<file path="src/rtl/noc_pkg.sv">
// Shared NoC definitions: flit field layout, flit type codes and the per-VC state encoding.
package noc_pkg;

    localparam int FLIT_W    = 64;
    localparam int N_VC      = 2;
    localparam int TYPE_HI   = 57;
    localparam int TYPE_LO   = 55;
    localparam int PKT_ID_HI = 54;
    localparam int PKT_ID_LO = 48;

    typedef logic [TYPE_HI-TYPE_LO:0] flit_type_t;

    localparam flit_type_t FLIT_HEAD = 3'b000;
    localparam flit_type_t FLIT_BODY = 3'b001;
    localparam flit_type_t FLIT_TAIL = 3'b010;

    typedef enum logic [1:0] {
        IDLE   = 2'd0,
        ALLOC  = 2'd1,
        ACTIVE = 2'd2
    } vc_state_e;

    function automatic flit_type_t flit_type(input logic [FLIT_W-1:0] flit);
        return flit[TYPE_HI:TYPE_LO];
    endfunction

endpackage

</file>
<file path="src/rtl/rr_arbiter2.sv">
// Two-request round-robin arbiter with one-hot combinational grant and a registered priority pointer.
module rr_arbiter2 (
    input  logic       clk_i,
    input  logic       rst_i,
    input  logic [1:0] req_i,
    output logic [1:0] gnt_o
);
    logic ptr_q;
    logic ptr_d;

    always_comb begin
        gnt_o = req_i;
        if (req_i == 2'b11) begin
            gnt_o = ptr_q ? 2'b10 : 2'b01;
        end
    end

    // Priority passes to the requester that did not win.
    always_comb begin
        ptr_d = ptr_q;
        if (|gnt_o) begin
            ptr_d = gnt_o[0];
        end
    end

    always_ff @(posedge clk_i) begin
        if (rst_i) begin
            ptr_q <= 1'b0;
        end else begin
            ptr_q <= ptr_d;
        end
    end

endmodule

</file>
<file path="src/rtl/vc_allocator.sv">
// VC allocator for one input port. States: IDLE = no packet | ALLOC = HEAD seen, waiting
// for a free downstream VC | ACTIVE = owns out_vc[i] until its TAIL leaves the crossbar.
module vc_allocator
    import noc_pkg::*;
(
    input  logic              clk,
    input  logic              rst,
    input  logic [FLIT_W-1:0] rc_flit_in,
    input  logic              rc_valid,
    input  logic [1:0]        rc_vc_in,
    input  logic [N_VC-1:0]   ds_vc_status,
    input  logic [FLIT_W-1:0] sw_flit,
    input  logic [1:0]        sw_vc,
    input  logic              sw_valid,
    input  logic              sw_grant,
    output logic [N_VC-1:0]   vc_grant,
    output logic [N_VC-1:0]   out_vc,
    output logic [N_VC-1:0]   ds_busy,
    output logic              proto_err
);
    vc_state_e       state_q [N_VC];
    vc_state_e       state_d [N_VC];
    logic [N_VC-1:0] vc_grant_q, vc_grant_d;
    logic [N_VC-1:0] out_vc_q, out_vc_d;
    logic [N_VC-1:0] ds_busy_q, ds_busy_d;
    logic            proto_err_q, proto_err_d;

    logic [N_VC-1:0] rc_hit, tail_hit, alloc_req, alloc_gnt, ds_free;
    flit_type_t      rc_type;
    logic            tail_dep;
    logic            alloc_ds;
    logic            unused_flit_bits;

    assign rc_type     = flit_type(rc_flit_in);
    assign rc_hit[0]   = rc_valid && (rc_vc_in == 2'd0);
    assign rc_hit[1]   = rc_valid && (rc_vc_in == 2'd1);
    assign tail_dep    = sw_valid && sw_grant && (flit_type(sw_flit) == FLIT_TAIL);
    assign tail_hit[0] = tail_dep && (sw_vc == 2'd0);
    assign tail_hit[1] = tail_dep && (sw_vc == 2'd1);

    // Busy map is the registered one, so a VC freed this cycle is only offered next cycle.
    assign ds_free  = ds_vc_status & ~ds_busy_q;
    assign alloc_ds = ~ds_free[0];

    always_comb begin
        alloc_req = '0;
        for (int i = 0; i < N_VC; i++) begin
            alloc_req[i] = (state_q[i] == ALLOC) && (|ds_free);
        end
    end

    rr_arbiter2 u_arb (
        .clk_i (clk),
        .rst_i (rst),
        .req_i (alloc_req),
        .gnt_o (alloc_gnt)
    );

    always_ff @(posedge clk) begin
        if (rst) begin
            for (int i = 0; i < N_VC; i++) begin
                state_q[i] <= IDLE;
            end
            vc_grant_q  <= '0;
            out_vc_q    <= '0;
            ds_busy_q   <= '0;
            proto_err_q <= 1'b0;
        end else begin
            for (int i = 0; i < N_VC; i++) begin
                state_q[i] <= state_d[i];
            end
            vc_grant_q  <= vc_grant_d;
            out_vc_q    <= out_vc_d;
            ds_busy_q   <= ds_busy_d;
            proto_err_q <= proto_err_d;
        end
    end

    always_comb begin
        for (int i = 0; i < N_VC; i++) begin
            state_d[i] = state_q[i];
        end
        vc_grant_d  = '0;
        out_vc_d    = out_vc_q;
        ds_busy_d   = ds_busy_q;
        proto_err_d = proto_err_q;

        for (int i = 0; i < N_VC; i++) begin
            unique case (state_q[i])
                IDLE: begin
                    if (rc_hit[i]) begin
                        if (rc_type == FLIT_HEAD) begin
                            state_d[i] = ALLOC;
                        end else if (rc_type == FLIT_BODY || rc_type == FLIT_TAIL) begin
                            proto_err_d = 1'b1;
                        end
                    end
                end
                ALLOC: begin
                    if (alloc_gnt[i]) begin
                        state_d[i]          = ACTIVE;
                        out_vc_d[i]         = alloc_ds;
                        ds_busy_d[alloc_ds] = 1'b1;
                        vc_grant_d[i]       = 1'b1;
                    end
                end
                ACTIVE: begin
                    if (tail_hit[i]) begin
                        state_d[i]             = IDLE;
                        ds_busy_d[out_vc_q[i]] = 1'b0;
                    end
                end
                default: state_d[i] = IDLE;
            endcase

            if (tail_hit[i] && state_q[i] != ACTIVE) begin
                proto_err_d = 1'b1;
            end
        end
    end

    always_comb begin
        vc_grant  = vc_grant_q;
        out_vc    = out_vc_q;
        ds_busy   = ds_busy_q;
        proto_err = proto_err_q;
    end

    assign unused_flit_bits = ^{rc_flit_in[FLIT_W-1:TYPE_HI+1], rc_flit_in[TYPE_LO-1:0],
                                sw_flit[FLIT_W-1:TYPE_HI+1], sw_flit[TYPE_LO-1:0]};

endmodule
</file>
<file path="config.mk">
export PLATFORM = asap7
export DESIGN_NAME = vc_allocator
export DESIGN_NICKNAME = d
export VERILOG_FILES = /design/src/rtl/noc_pkg.sv /design/src/rtl/rr_arbiter2.sv /design/src/rtl/vc_allocator.sv
export SDC_FILE = /design/constraint.sdc
export NUM_CORES = 1
export LEC_CHECK = 0
export ABC_AREA = 0
export BUFFER_PORTS_ARGS = -buffer_cell BUFx2_ASAP7_75t_R
export CAP_MARGIN = 20
export CORE_MARGIN = 1
export CORE_UTILIZATION = 30
export CORNER = WC
export CTS_BUF_LIST = BUFx2_ASAP7_75t_R
export DETAILED_ROUTE_END_ITERATION = 10
export PLACE_DENSITY = 0.83
export SETUP_SLACK_MARGIN = 30.0
export SKIP_CTS_REPAIR_TIMING = 1
export SLEW_MARGIN = 0
export SYNTH_ARGS = -nofsm -noshare
export SYNTH_HDL_FRONTEND = slang
export SYNTH_SLANG_ARGS = --single-unit
</file>
<file path="constraint.sdc">
# times in ps, capacitances in fF
create_clock -name clk -period 314 [get_ports clk]
set_input_delay 62.8 -clock clk [delete_from_list [all_inputs] [get_ports clk]]
set_output_delay 62.8 -clock clk [all_outputs]
set_load 1 [all_outputs]
</file>
==> results.txt, run 1 <==
The run finished with clean final reports. The total global-route track usage is 4.662%. In this run the critical register-to-register path is launched from state_q[0][2]. The compound-cell area share of the yosys netlist came out at 28.04%.

The final number of hold-violating endpoints came out at 0. The longest clock path from root to sink contains 2 buffers. The critical path starts at ds_busy[0]. The top flip-flop cell by instance count after synthesis is DFFHQNx1_ASAP7_75t_R. In the post-synthesis netlist, the biggest area contributors are DFFHQNx1_ASAP7_75t_R (33%), INVx1_ASAP7_75t_R (7.0%), AOI21x1_ASAP7_75t_R (5.5%). The last weighted congestion value of the routability-driven placer came out at 0.4947. The sequential fraction of the synthesis area is 32.83%. The number of nets produced by synthesis is 226.

The insertion delay to the later sink of the worst-skew pair came out at 59 ps. By area, the combinational part of the netlist is dominated by simple AND/OR/NAND/NOR gates. The share of the cycle needed by the critical path after routing is 91.02%. The largest fanout of any net on the critical path came out at 3. The total grt overflow came out at 0. The xor/xnor share of the synthesized area is 1.505%. The data required time at the worst endpoint is 251 ps. The diode insertion count for antenna repair came out at 0. The share of synthesized area in the top cell type comes to 32.83%. At the pin with the least slew margin, the transition time is 93.48 ps. The total negative setup slack came out at 0 ps. The total M3 wirelength after detailed routing came out at 103 microns.

The worst setup path is captured at an output port. The number of antenna-violating nets in the routed design is 0. The vias after detailed routing is 910.

The first global-routing pass estimated 363 microns of wire. The share of final-layout standard cells stronger than drive strength 1 came out at 43.44%. The count of cell types in the netlist is 26.

The signal arrival time at the worst endpoint is 223 ps. The layout-stage area growth over the synthesis result is 36.39%. The startpoint kind of the worst setup timing path is a register. The number of CTS-inserted buffers is 3. The total length of routed M4 wires is 24 microns. The number of global-route vias before repair is 896. The number of nets in the layout is 263. The total of endpoints with negative setup slack in the final report is 0. The worst hold-check path type is primary input to register.

The detailed-routing iteration count for the pre-antenna-repair pass is 2. The top cell types in the final layout, fill and taps aside, are BUFx2_ASAP7_75t_R (31), INVx1_ASAP7_75t_R (15), DFFHQNx1_ASAP7_75t_R (12), NAND2x1_ASAP7_75t_R (6), AO21x1_ASAP7_75t_R (6). Leaving out fill and tap cells, the most frequent cell in the layout is BUFx2_ASAP7_75t_R. Synthesis produced 87 cells. The power per unit of standard cell area is 4430 nW/um^2. For this design the static power due to leakage is 184.6 nW.

The count of buffers added on input and output ports is 23. The sum of net half-perimeters after detailed placement came out at 178.1 microns. The number of sinks on the clock net is 12. Routed signal wires occupy layers up through M5. Measured along the x axis, the die boundary spans 7.960 microns.

The area of the die is 63.36 sq um. For this configuration, the core starts out at a cell density of 31.94%. The origin of the worst min-delay path is rst.

Max-cap violations in this run came to 0. In the final routing, the length of wire on M2 measures 80 microns. The minimum clock period is 285.8 ps.

Counting flops with an async set or reset pin after synthesis yields a share of 0%. The cell area that synthesis handed to floorplanning was 10.66 sq um. Based on the critical path, the design can be clocked at up to 3499 MHz. Averaged over all synthesized cells, the footprint is 0.1225 sq um. The arithmetic-cell share of the synthesized area counting full adders, half adders and majority gates came out at 0%. TritonCTS built the clock tree. The detailed router finished its first iteration with 8 violations. Setup repair after global routing could not meet its margin everywhere.

The average wire per cell in the routed design is 1.335 microns. After clock tree synthesis, the clock-pin slew on the worst setup and hold paths is 33 ps. Headroom to the max-slew limit came out at 70.79%. The final layout contains routed wiring with a total length of 219 microns.

The count of boundary I/O pins is 146. For this run, the number of Yosys warnings is 1. The cell taking the most area after synthesis is DFFHQNx1_ASAP7_75t_R. The max-slew violation count came to 0. The worst hold slack is 48.45 ps. The region available for standard cell placement spans 33.37 sq um.

The final routed DRC violation total came out at 0. The maximum number of pins on one net before global-route repair is 12. In this run the vertical extent of the chip is 7.960 microns.

The synthesized design contains 12 register bits. The critical path is of the register to output port type. In this run the clock root is driven by a BUFx2_ASAP7_75t_R. The worst vdd rail ir drop is 0.002505 V. Dividing the detail-routed via count by the number of cells gives 5.549. The basic-gate share of the synthesized area counting and, or, nand and nor cells is 28.86%. Across the routed clock network, the largest skew measured is 3.742 ps. After floorplanning, the core was divided into 21 placement rows.

The H-tree depth came out at 1.
[state kept, by name, summed over array words and instances (netlist names)]
name	count
ds_busy	2
out_vc	2
proto_err	1
u_arb.ptr_q	1
vc_grant	2
state_q	4
[synth_stat cells (2+ instances only)]
cell type             count
AND5x1_ASAP7_75t_R        2
AND4x1_ASAP7_75t_R        5
NAND2x1_ASAP7_75t_R       6
DFFHQNx1_ASAP7_75t_R     12
AO21x1_ASAP7_75t_R        6
INVx2_ASAP7_75t_R         2
OA211x2_ASAP7_75t_R       2
AOI21x1_ASAP7_75t_R       5
AND3x1_ASAP7_75t_R        4
INVx1_ASAP7_75t_R        17
NOR2x1_ASAP7_75t_R        3
AOI211x1_ASAP7_75t_R      3
OR3x1_ASAP7_75t_R         4
OA21x2_ASAP7_75t_R        4
[report_power, final]
| part | total, mW | leakage [nW] | internal (mW) | switching [mW] |
|---|---|---|---|---|
| logic | 0.00946 | 152 | 0.00472 | 0.00460 |
| registers | 0.0364 | 30.2 | 0.0361 | 0.000236 |
| clock network | 0.0186 | 2.83 | 0.00766 | 0.0109 |
| total | 0.0644 | 185 | 0.0485 | 0.0157 |
[area by class of cell]
class / count / area, sq um
Clock buffer: 3 / 0.2187
Fill cell: 167 / 18.84
Inverter: 19 / 0.8894
Multi-Input combinational cell: 55 / 6.226
Sequential cell: 12 / 3.499
Tap cell: 42 / 1.225
Timing Repair Buffer: 33 / 2.479
[kinds of logic after synthesis]
kind of cell | after synthesis
simple gates | 30
flops | 12
buf+inv | 20
xor+xnor | 1
compound gates | 24
[stage by stage]
stage | instances | cell area (sq um) | setup WS (ps) | util [%] | total power, mW
2_1_floorplan | 87 | 10.66 | 38.98 | - | 0.04286
4_1_cts | 158 | 14.00 | 18.48 | 41.94 | 0.06456
3_3_place_gp | 155 | 13.78 | 26.63 | 41.28 | 0.04679
3_5_place_dp | 155 | 13.78 | 24.66 | 41.28 | 0.04696
5_1_grt | 164 | 14.54 | 18.66 | 43.56 | 0.06677
6_report | 164 | 14.54 | 28.20 | 43.56 | 0.06439
[routing by layer]
metal  global-route usage (%)  vias to the layer above
M1                          -                      379
M6                          0                        0
M7                          0                        -
M2                      9.235                      460
M4                      2.596                       14
M5                      2.125                        0
M3                      8.981                       57
[critical path: stages (launching register included)]
cell and delay, ps:
DFFHQNx1_ASAP7_75t_R 90, BUFx3_ASAP7_75t_R 41, INVx2_ASAP7_75t_R 10, BUFx3_ASAP7_75t_R 22
[final timing paths]
check | to | slack, ps | cells after the start
hold reg to reg | proto_err | 108 | 2
hold / removal | u_arb.ptr_q | 48 | 2
setup / recovery | ds_busy[0] | 28 | 3
setup reg to reg | out_vc[0] | 36 | 4
No activity file was read; power rests on OpenSTA's default activity.
==> run 2: changes to the inputs <==
Settings changed: CORE_UTILIZATION 30 to 32, PLACE_DENSITY 0.83 to 0.88, SKIP_CTS_REPAIR_TIMING 1 to unset.
Clock period 314 ps to 354 ps, I/O delays scaled along.
==> run 2 against run 1 <==
Global-route usage is 0.30 points higher. Sequential share of layout area up 1.4 points. Total power down 9.6%. Critical path depth is 1 higher. Worst hold slack gained 6.9 ps. Wire length stayed put. Core utilization fell by 1.1 points. First-iteration DRC count rose by 50%. Clock skew grew 1.2 ps. Sequential cell count did not move. Die area decreased by 4.7%. Largest cell class unchanged. Highest routed layer unchanged.
==> results.txt, run 2 (synthesis gave the netlist of run 1 again) <==
The flow ran to the end, and the final reports show no timing, DRC or antenna violations. The largest fanout of any net on the critical path is 7 (+4). The final routed DRC violation total is 0 (unchanged).

The maximum number of pins on one net before global-route repair came out at 12 (unchanged). The filler cell count came out at 183 (+9.6%). The endpoint kind of the worst setup timing path is a register. The slew at the pin with the worst max-slew slack was 95.16 ps (+1.687 ps). The worst hold path begins at rst. The final number of hold-violating endpoints is 0 (unchanged). The H-tree depth is 1 (unchanged). The top cell types in the final layout, fill and taps aside, are BUFx2_ASAP7_75t_R (26), INVx1_ASAP7_75t_R (17), DFFHQNx1_ASAP7_75t_R (12), NAND2x1_ASAP7_75t_R (6), AO21x1_ASAP7_75t_R (6). The detailed-route wire length was 219 microns (unchanged). The total grt overflow came out at 0 (unchanged). The signal arrival time at the worst endpoint came out at 341 ps (+118 ps). The startpoint identified for the worst register-to-register timing path is state_q[0][3].

The average wire per cell in the routed design came to 1.413 microns (+5.8%). The headroom to the max-slew limit was 70.26% (-0.53 points). The height of the die is 7.771 microns (-2.4%).

The post-CTS resize count came out at 0. The final worst clock skew is 4.928 ps (+1.186 ps). The buffer levels on the longest clock path was 2 (unchanged). The number of CTS-inserted buffers is 3 (unchanged). The most common library cell in the layout ignoring fill and taps is BUFx2_ASAP7_75t_R.

The multi-input logic area is 6.226 sq um (unchanged). On the critical path the largest part of the delay comes from flip-flops. The startpoint kind of the worst setup timing path is a register. The area of the die came out at 60.39 sq um (-4.7%). The count of boundary I/O pins came to 146 (unchanged).

The worst vdd rail ir drop came out at 0.002925 V (+17%). The vias after detailed routing is 879 (-3.4%). The last weighted congestion value of the routability-driven placer was 0.5176 (+4.6%). The total placed instance area came out at 13.49 sq um (-2.1%). The routed length on M2 is 73 microns (-8.8%). The diode insertion count for antenna repair is 0 (unchanged).

The root cell of the clock tree is BUFx2_ASAP7_75t_R. The insertion delay to the later sink of the worst-skew pair is 61 ps (about the same). The sum of net half-perimeters after detailed placement is 190.1 microns (+6.7%).

The clock edge transition at the registers on the reported setup and hold paths came to 34 ps (about the same). The effective utilization at floorplan is 32.84% (+0.90 points). The number of nets in the layout is 253 (-3.8%). The signal on the critical path passes through INVx1, OR3x1, AND5x1, AOI211x1. The data required time at the worst endpoint came out at 393 ps (+142 ps). The power per unit of standard cell area is 4228 nW/um^2 (-4.5%). The minimum clock period came out at 301.4 ps. The total length of routed M4 wires is 34 microns (+42%). The number of vias per cell after detailed routing was 5.671 (+2.2%). In this run the worst setup path begins at state_q[0][3]. The number of sinks on the clock net was 12 (unchanged).

Setup repair after global routing left no endpoint under its margin. The class of the most critical setup path is register to register. After layout, the worst path uses 85.15% of the clock period.

The total negative setup slack is 0 ps (unchanged). The flip-flop count of the largest register after layout came out at 4 (unchanged). The count of buffers inserted at the top-level ports is 23 (unchanged). The number of global-route vias before repair came out at 898 (+0.22%). The site row count is 21 (unchanged). The number of buffer and inverter stages on the critical path is 1 (-2). The number of buffers added for setup after CTS is 0. The total of endpoints with negative setup slack in the final report came out at 0 (unchanged). Static timing analysis puts the maximum clock frequency at 3318 MHz. The number of hold buffers added after cts came out at 0. The detailed-routing iteration count for the pre-antenna-repair pass is 2 (unchanged). The share of final-layout standard cells stronger than drive strength 1 came out at 37.17% (-6.3 points). The number of maximum-capacitance constraint violations is 0 (unchanged).

The worst hold-check path type is primary input to register. The wire length of the first global-routing pass came to 378 microns (+4.1%). The final instance area came out at 13.76 sq um (-5.3%). The horizontal extent of the die is 7.771 microns (-2.4%). The count of routing violations after the opening detailed-route iteration is 12 (+4).

The layout-stage area growth over the synthesis result is 29.14%. The sequential cell area in the final layout is 3.499 sq um (unchanged). The max-slew violation count came out at 0 (unchanged). The number of antenna-violating nets in the routed design is 0 (unchanged). The total global-route track usage came out at 4.963% (+0.30 points).

More flip-flops sit in one register than any other, and that register is state_q. The area of the core is 32.46 sq um (-2.8%). The worst hold slack is 55.39 ps (+6.935 ps). The total M3 wirelength after detailed routing is 105 microns (+1.9%). The leakage dissipation is 163.7 nW (-11%). The largest incremental delay on the critical path is 112 ps (+22 ps). The clock tree from TritonCTS is built. The library cell contributing the largest single delay on the critical path is DFFHQNx1_ASAP7_75t_R.
[run 2: final timing paths]
path | endpoint | slack (ps) | depth (start not counted)
worst min register to register | out_vc[0] | 92 | 1
worst max-delay path | out_vc[0] | 53 | 4
worst max register to register | out_vc[0] | 53 | 4
worst min-delay path | state_q[0][3] | 55 | 2
[run 2: area by class of cell]
cell class | instances | share of cell area [%]
clock buffers | 3 | 1.589
clock inverters | 1 | 0.4237
inverters | 19 | 6.250
multi-input cells | 55 | 45.23
flip-flops and latches | 12 | 25.42
well taps | 42 | 8.898
repair buffers | 23 | 12.18
[run 2: metrics by stage]
| step | cells | utilization [%] | setup WS, ps | power [mW] |
|---|---|---|---|---|
| after global placement | 151 | 41.55 | 59.12 | 0.04150 |
| final | 155 | 42.41 | 52.58 | 0.05819 |
| after detailed placement | 151 | 41.55 | 56.52 | 0.04169 |
| after global routing | 155 | 42.41 | 41.97 | 0.05964 |
| after floorplan | 87 | - | 78.98 | 0.03803 |
| after CTS | 155 | 42.41 | 54.02 | 0.05856 |
[run 2: routing by layer]
layer,global-route usage [%],part of all wire [%]
M2,9.655,33
M3,10.29,48
M4,3.431,16
M5,0.7994,2.3
M6,0,0
M7,0,0
[run 2: where the power goes]
| part | internal, mW | leakage (nW) | switching [mW] |
|---|---|---|---|
| registers | 0.0320 | 30.2 | 0.000286 |
| clock network | 0.00735 | 3.54 | 0.0104 |
| logic | 0.00399 | 130 | 0.00400 |
| total | 0.0433 | 164 | 0.0147 |
[run 2: worst reg2reg max path, stage delays in order, from the launching register on]
cell                  delay, ps
DFFHQNx1_ASAP7_75t_R        112
INVx1_ASAP7_75t_R            46
OR3x1_ASAP7_75t_R            56
AND5x1_ASAP7_75t_R           45
AOI211x1_ASAP7_75t_R         22
==> run 3: changes to the inputs <==
Settings changed: CELL_PAD_IN_SITES_DETAIL_PLACEMENT set to 1, CELL_PAD_IN_SITES_GLOBAL_PLACEMENT set to 2, CORE_UTILIZATION 32 to 14, PLACE_DENSITY 0.88 to unset, PLACE_DENSITY_LB_ADDON set to 0.1.
==> run 3 against run 2 <==
Non-clock buffer count grew 2. Cell area is 5.3% higher. Clock skew is 0.73 ps lower. Fmax rose by 1.5%. Wire length is 29% higher. Combinational power up 2%. Register-to-register slack better by 4 ps. Critical path type unchanged. Critical endpoint unchanged. Highest routed layer unchanged.
==> results.txt, run 3 (synthesis gave the netlist of run 1 again) <==
Setup repair after global routing left no endpoint under its margin. The filler cell count is 393 (+110%). The worst vdd rail ir drop was 0.0005832 V (-80%). The flip-flop count of the largest register after layout came out at 4 (unchanged). The minimum clock period is 297.0 ps (-4.421 ps). The effective utilization at floorplan was 14.19% (-19 points). TritonCTS built the clock tree. The number of CTS-inserted buffers is 3 (unchanged). The power per unit of standard cell area came to 4026 nW/um^2 (-4.8%). The final worst clock skew came out at 4.201 ps (-0.7273 ps). The total negative setup slack was 0 ps (unchanged). The maximum number of pins on one net before global-route repair came to 12 (unchanged).

The count of routing violations after the opening detailed-route iteration was 6 (-6). The number of hold buffers added after cts came to 0 (unchanged). The number of maximum-capacitance constraint violations is 0 (unchanged). The count of boundary I/O pins is 146 (unchanged). The total of endpoints with negative setup slack in the final report is 0 (unchanged).

The final routed DRC violation total came out at 0 (unchanged). The wire length of the first global-routing pass came out at 446 microns (+18%). The number of buffers added for setup after CTS came out at 0 (unchanged). The largest fanout of any net on the critical path came to 5 (-2). The leakage dissipation was 166.1 nW (+1.4%). The signal arrival time at the worst endpoint is 334 ps (-7 ps). The detailed-route wire length came out at 283 microns (+29%). The sum of net half-perimeters after detailed placement came out at 236.3 microns (+24%).

The total M3 wirelength after detailed routing came out at 130 microns (+24%). The last weighted congestion value of the routability-driven placer is 0.5305 (+2.5%). The share of the cycle needed by the critical path after routing came out at 83.90% (-1.2 points). The detailed-routing iteration count for the pre-antenna-repair pass came out at 2 (unchanged). In the layout the commonest cells are BUFx2_ASAP7_75t_R (28), INVx1_ASAP7_75t_R (17), DFFHQNx1_ASAP7_75t_R (12), NAND2x1_ASAP7_75t_R (6), AO21x1_ASAP7_75t_R (6). The data required time at the worst endpoint is 391 ps (-2 ps).

Leaving out fill and tap cells, the most frequent cell in the layout is BUFx2_ASAP7_75t_R. The height of the die is 10.73 microns (+38%). The clock edge transition at the registers on the reported setup and hold paths came to 38 ps (+4 ps). The multi-input logic area is 6.226 sq um (unchanged). The number of antenna-violating nets in the routed design is 0 (unchanged). The number of nets in the layout came out at 255 (+0.79%).

The post-CTS resize count is 0 (unchanged). The pre-CTS setup slack came out at 50.40 ps (-6.127 ps). The routed length on M2 came out at 115 microns (+58%). The diode insertion count for antenna repair came to 0 (unchanged). The horizontal extent of the die came to 10.73 microns (+38%).

Broken down by cell family, the worst path's largest delay share belongs to flip-flops. The total grt overflow is 0 (unchanged). The H-tree depth came out at 1 (unchanged).

The headroom to the max-slew limit came out at 68.24% (-2.0 points). STA classifies the critical path endpoint as a register. The final number of hold-violating endpoints was 0 (unchanged). The tightest min-delay check is of the primary input to register type.

The average wire per cell in the routed design is 1.590 microns (+13%). The area of the die is 115.0 sq um (+90%). The site row count is 32 (+52%). The signal on the critical path passes through INVx2, NAND2x1, OR3x2, AOI211x1. The library cell contributing the largest single delay on the critical path is DFFHQNx1_ASAP7_75t_R. The number of sinks on the clock net came out at 12 (unchanged). The max-slew violation count is 0 (unchanged). The startpoint kind of the worst setup timing path is a register. The total length of routed M4 wires came out at 20 microns (-41%).

The fmax came out at 3367 MHz (+1.5%). The insertion delay to the later sink of the worst-skew pair came out at 61 ps (about the same). The share of final-layout standard cells stronger than drive strength 1 is 37.72% (+0.55 points). The layout-stage area growth over the synthesis result came out at 35.98%. The number of buffer and inverter stages on the critical path came out at 1 (unchanged). The slew at the pin with the worst max-slew slack is 101.6 ps (+6.479 ps). The number of vias per cell after detailed routing is 5.152 (-9.2%). The run finished with clean final reports. The sequential cell area in the final layout came out at 3.499 sq um (unchanged). The vias after detailed routing is 917 (+4.3%). The area of the core came out at 75.12 sq um (+130%). The largest incremental delay on the critical path came out at 109 ps (-3 ps).

The worst setup margin was 57.00 ps (+4.421 ps). In this run the clock root is driven by a BUFx2_ASAP7_75t_R. The count of buffers inserted at the top-level ports came to 23 (unchanged). The class of the most critical setup path is register to register. The buffer levels on the longest clock path is 2 (unchanged). The total global-route track usage came out at 3.256% (-1.7 points). The number of global-route vias before repair came to 898 (unchanged). state_q holds more flip-flops than any other register.
## run 3: cell count changes in the layout (fill, tap and decap cells not counted)
cell / before / now
BUFx2_ASAP7_75t_R: 26 / 28
INVx2_ASAP7_75t_R: 3 / 2
## run 3: worst reg2reg max path, delay by kind of cell (launching register included)
family | cells | stage delay (ps)
AO/OA/AOI/OAI | 1 | 27
buffers and inverters | 1 | 35
flip-flops | 1 | 109
AND/OR/NAND/NOR | 2 | 102
## run 3: worst paths after layout
path                               startpoint            end  slack [ps]  cells past startpoint
worst max-delay path            state_q[0][0]      out_vc[0]          57                      4
worst max register to register  state_q[0][0]      out_vc[0]          57                      4
worst min register to register      out_vc[1]      out_vc[1]          94                      1
worst min-delay path              rc_vc_in[0]  state_q[0][0]          53                      3
## run 3: cell type report
cell class	count	area share (%)
Multi-Input combinational cell	55	42.96
Sequential cell	12	24.14
Tap cell	64	12.88
Timing Repair Buffer	25	12.58
Inverter	19	5.936
Clock buffer	3	1.509
## run 3: where the power goes
| group | internal, mW | switching, mW |
|---|---|---|
| Combinational | 0.00402 | 0.00415 |
| Sequential | 0.0319 | 0.000255 |
| Clock | 0.00682 | 0.0110 |
## run 3: through the flow
| step | std cells | area (sq um) | total power [mW] | hold slack [ps] | utilization [%] |
|---|---|---|---|---|---|
| global route | 178 | 14.49 | 0.06046 | 54.82 | 19.29 |
| CTS | 178 | 14.49 | 0.05897 | 54.29 | 19.29 |
| global placement | 175 | 14.27 | 0.04189 | 93.66 | 19.00 |
| floorplan | 87 | 10.66 | 0.03803 | 85.34 | - |
| finish | 178 | 14.49 | 0.05834 | 53.22 | 19.29 |
| detailed placement | 175 | 14.27 | 0.04191 | 91.88 | 19.00 |
## run 3: per-layer routing
layer  global-route usage, %  vias to the layer above  part of all wire [%]
M1                         -                      363                     -
M2                     6.920                      491                    41
M3                     6.081                       48                    46
M4                     1.154                       15                   7.1
M5                     1.875                        0                   6.0
M6                         0                        0                     0
M7                         0                        -                     0
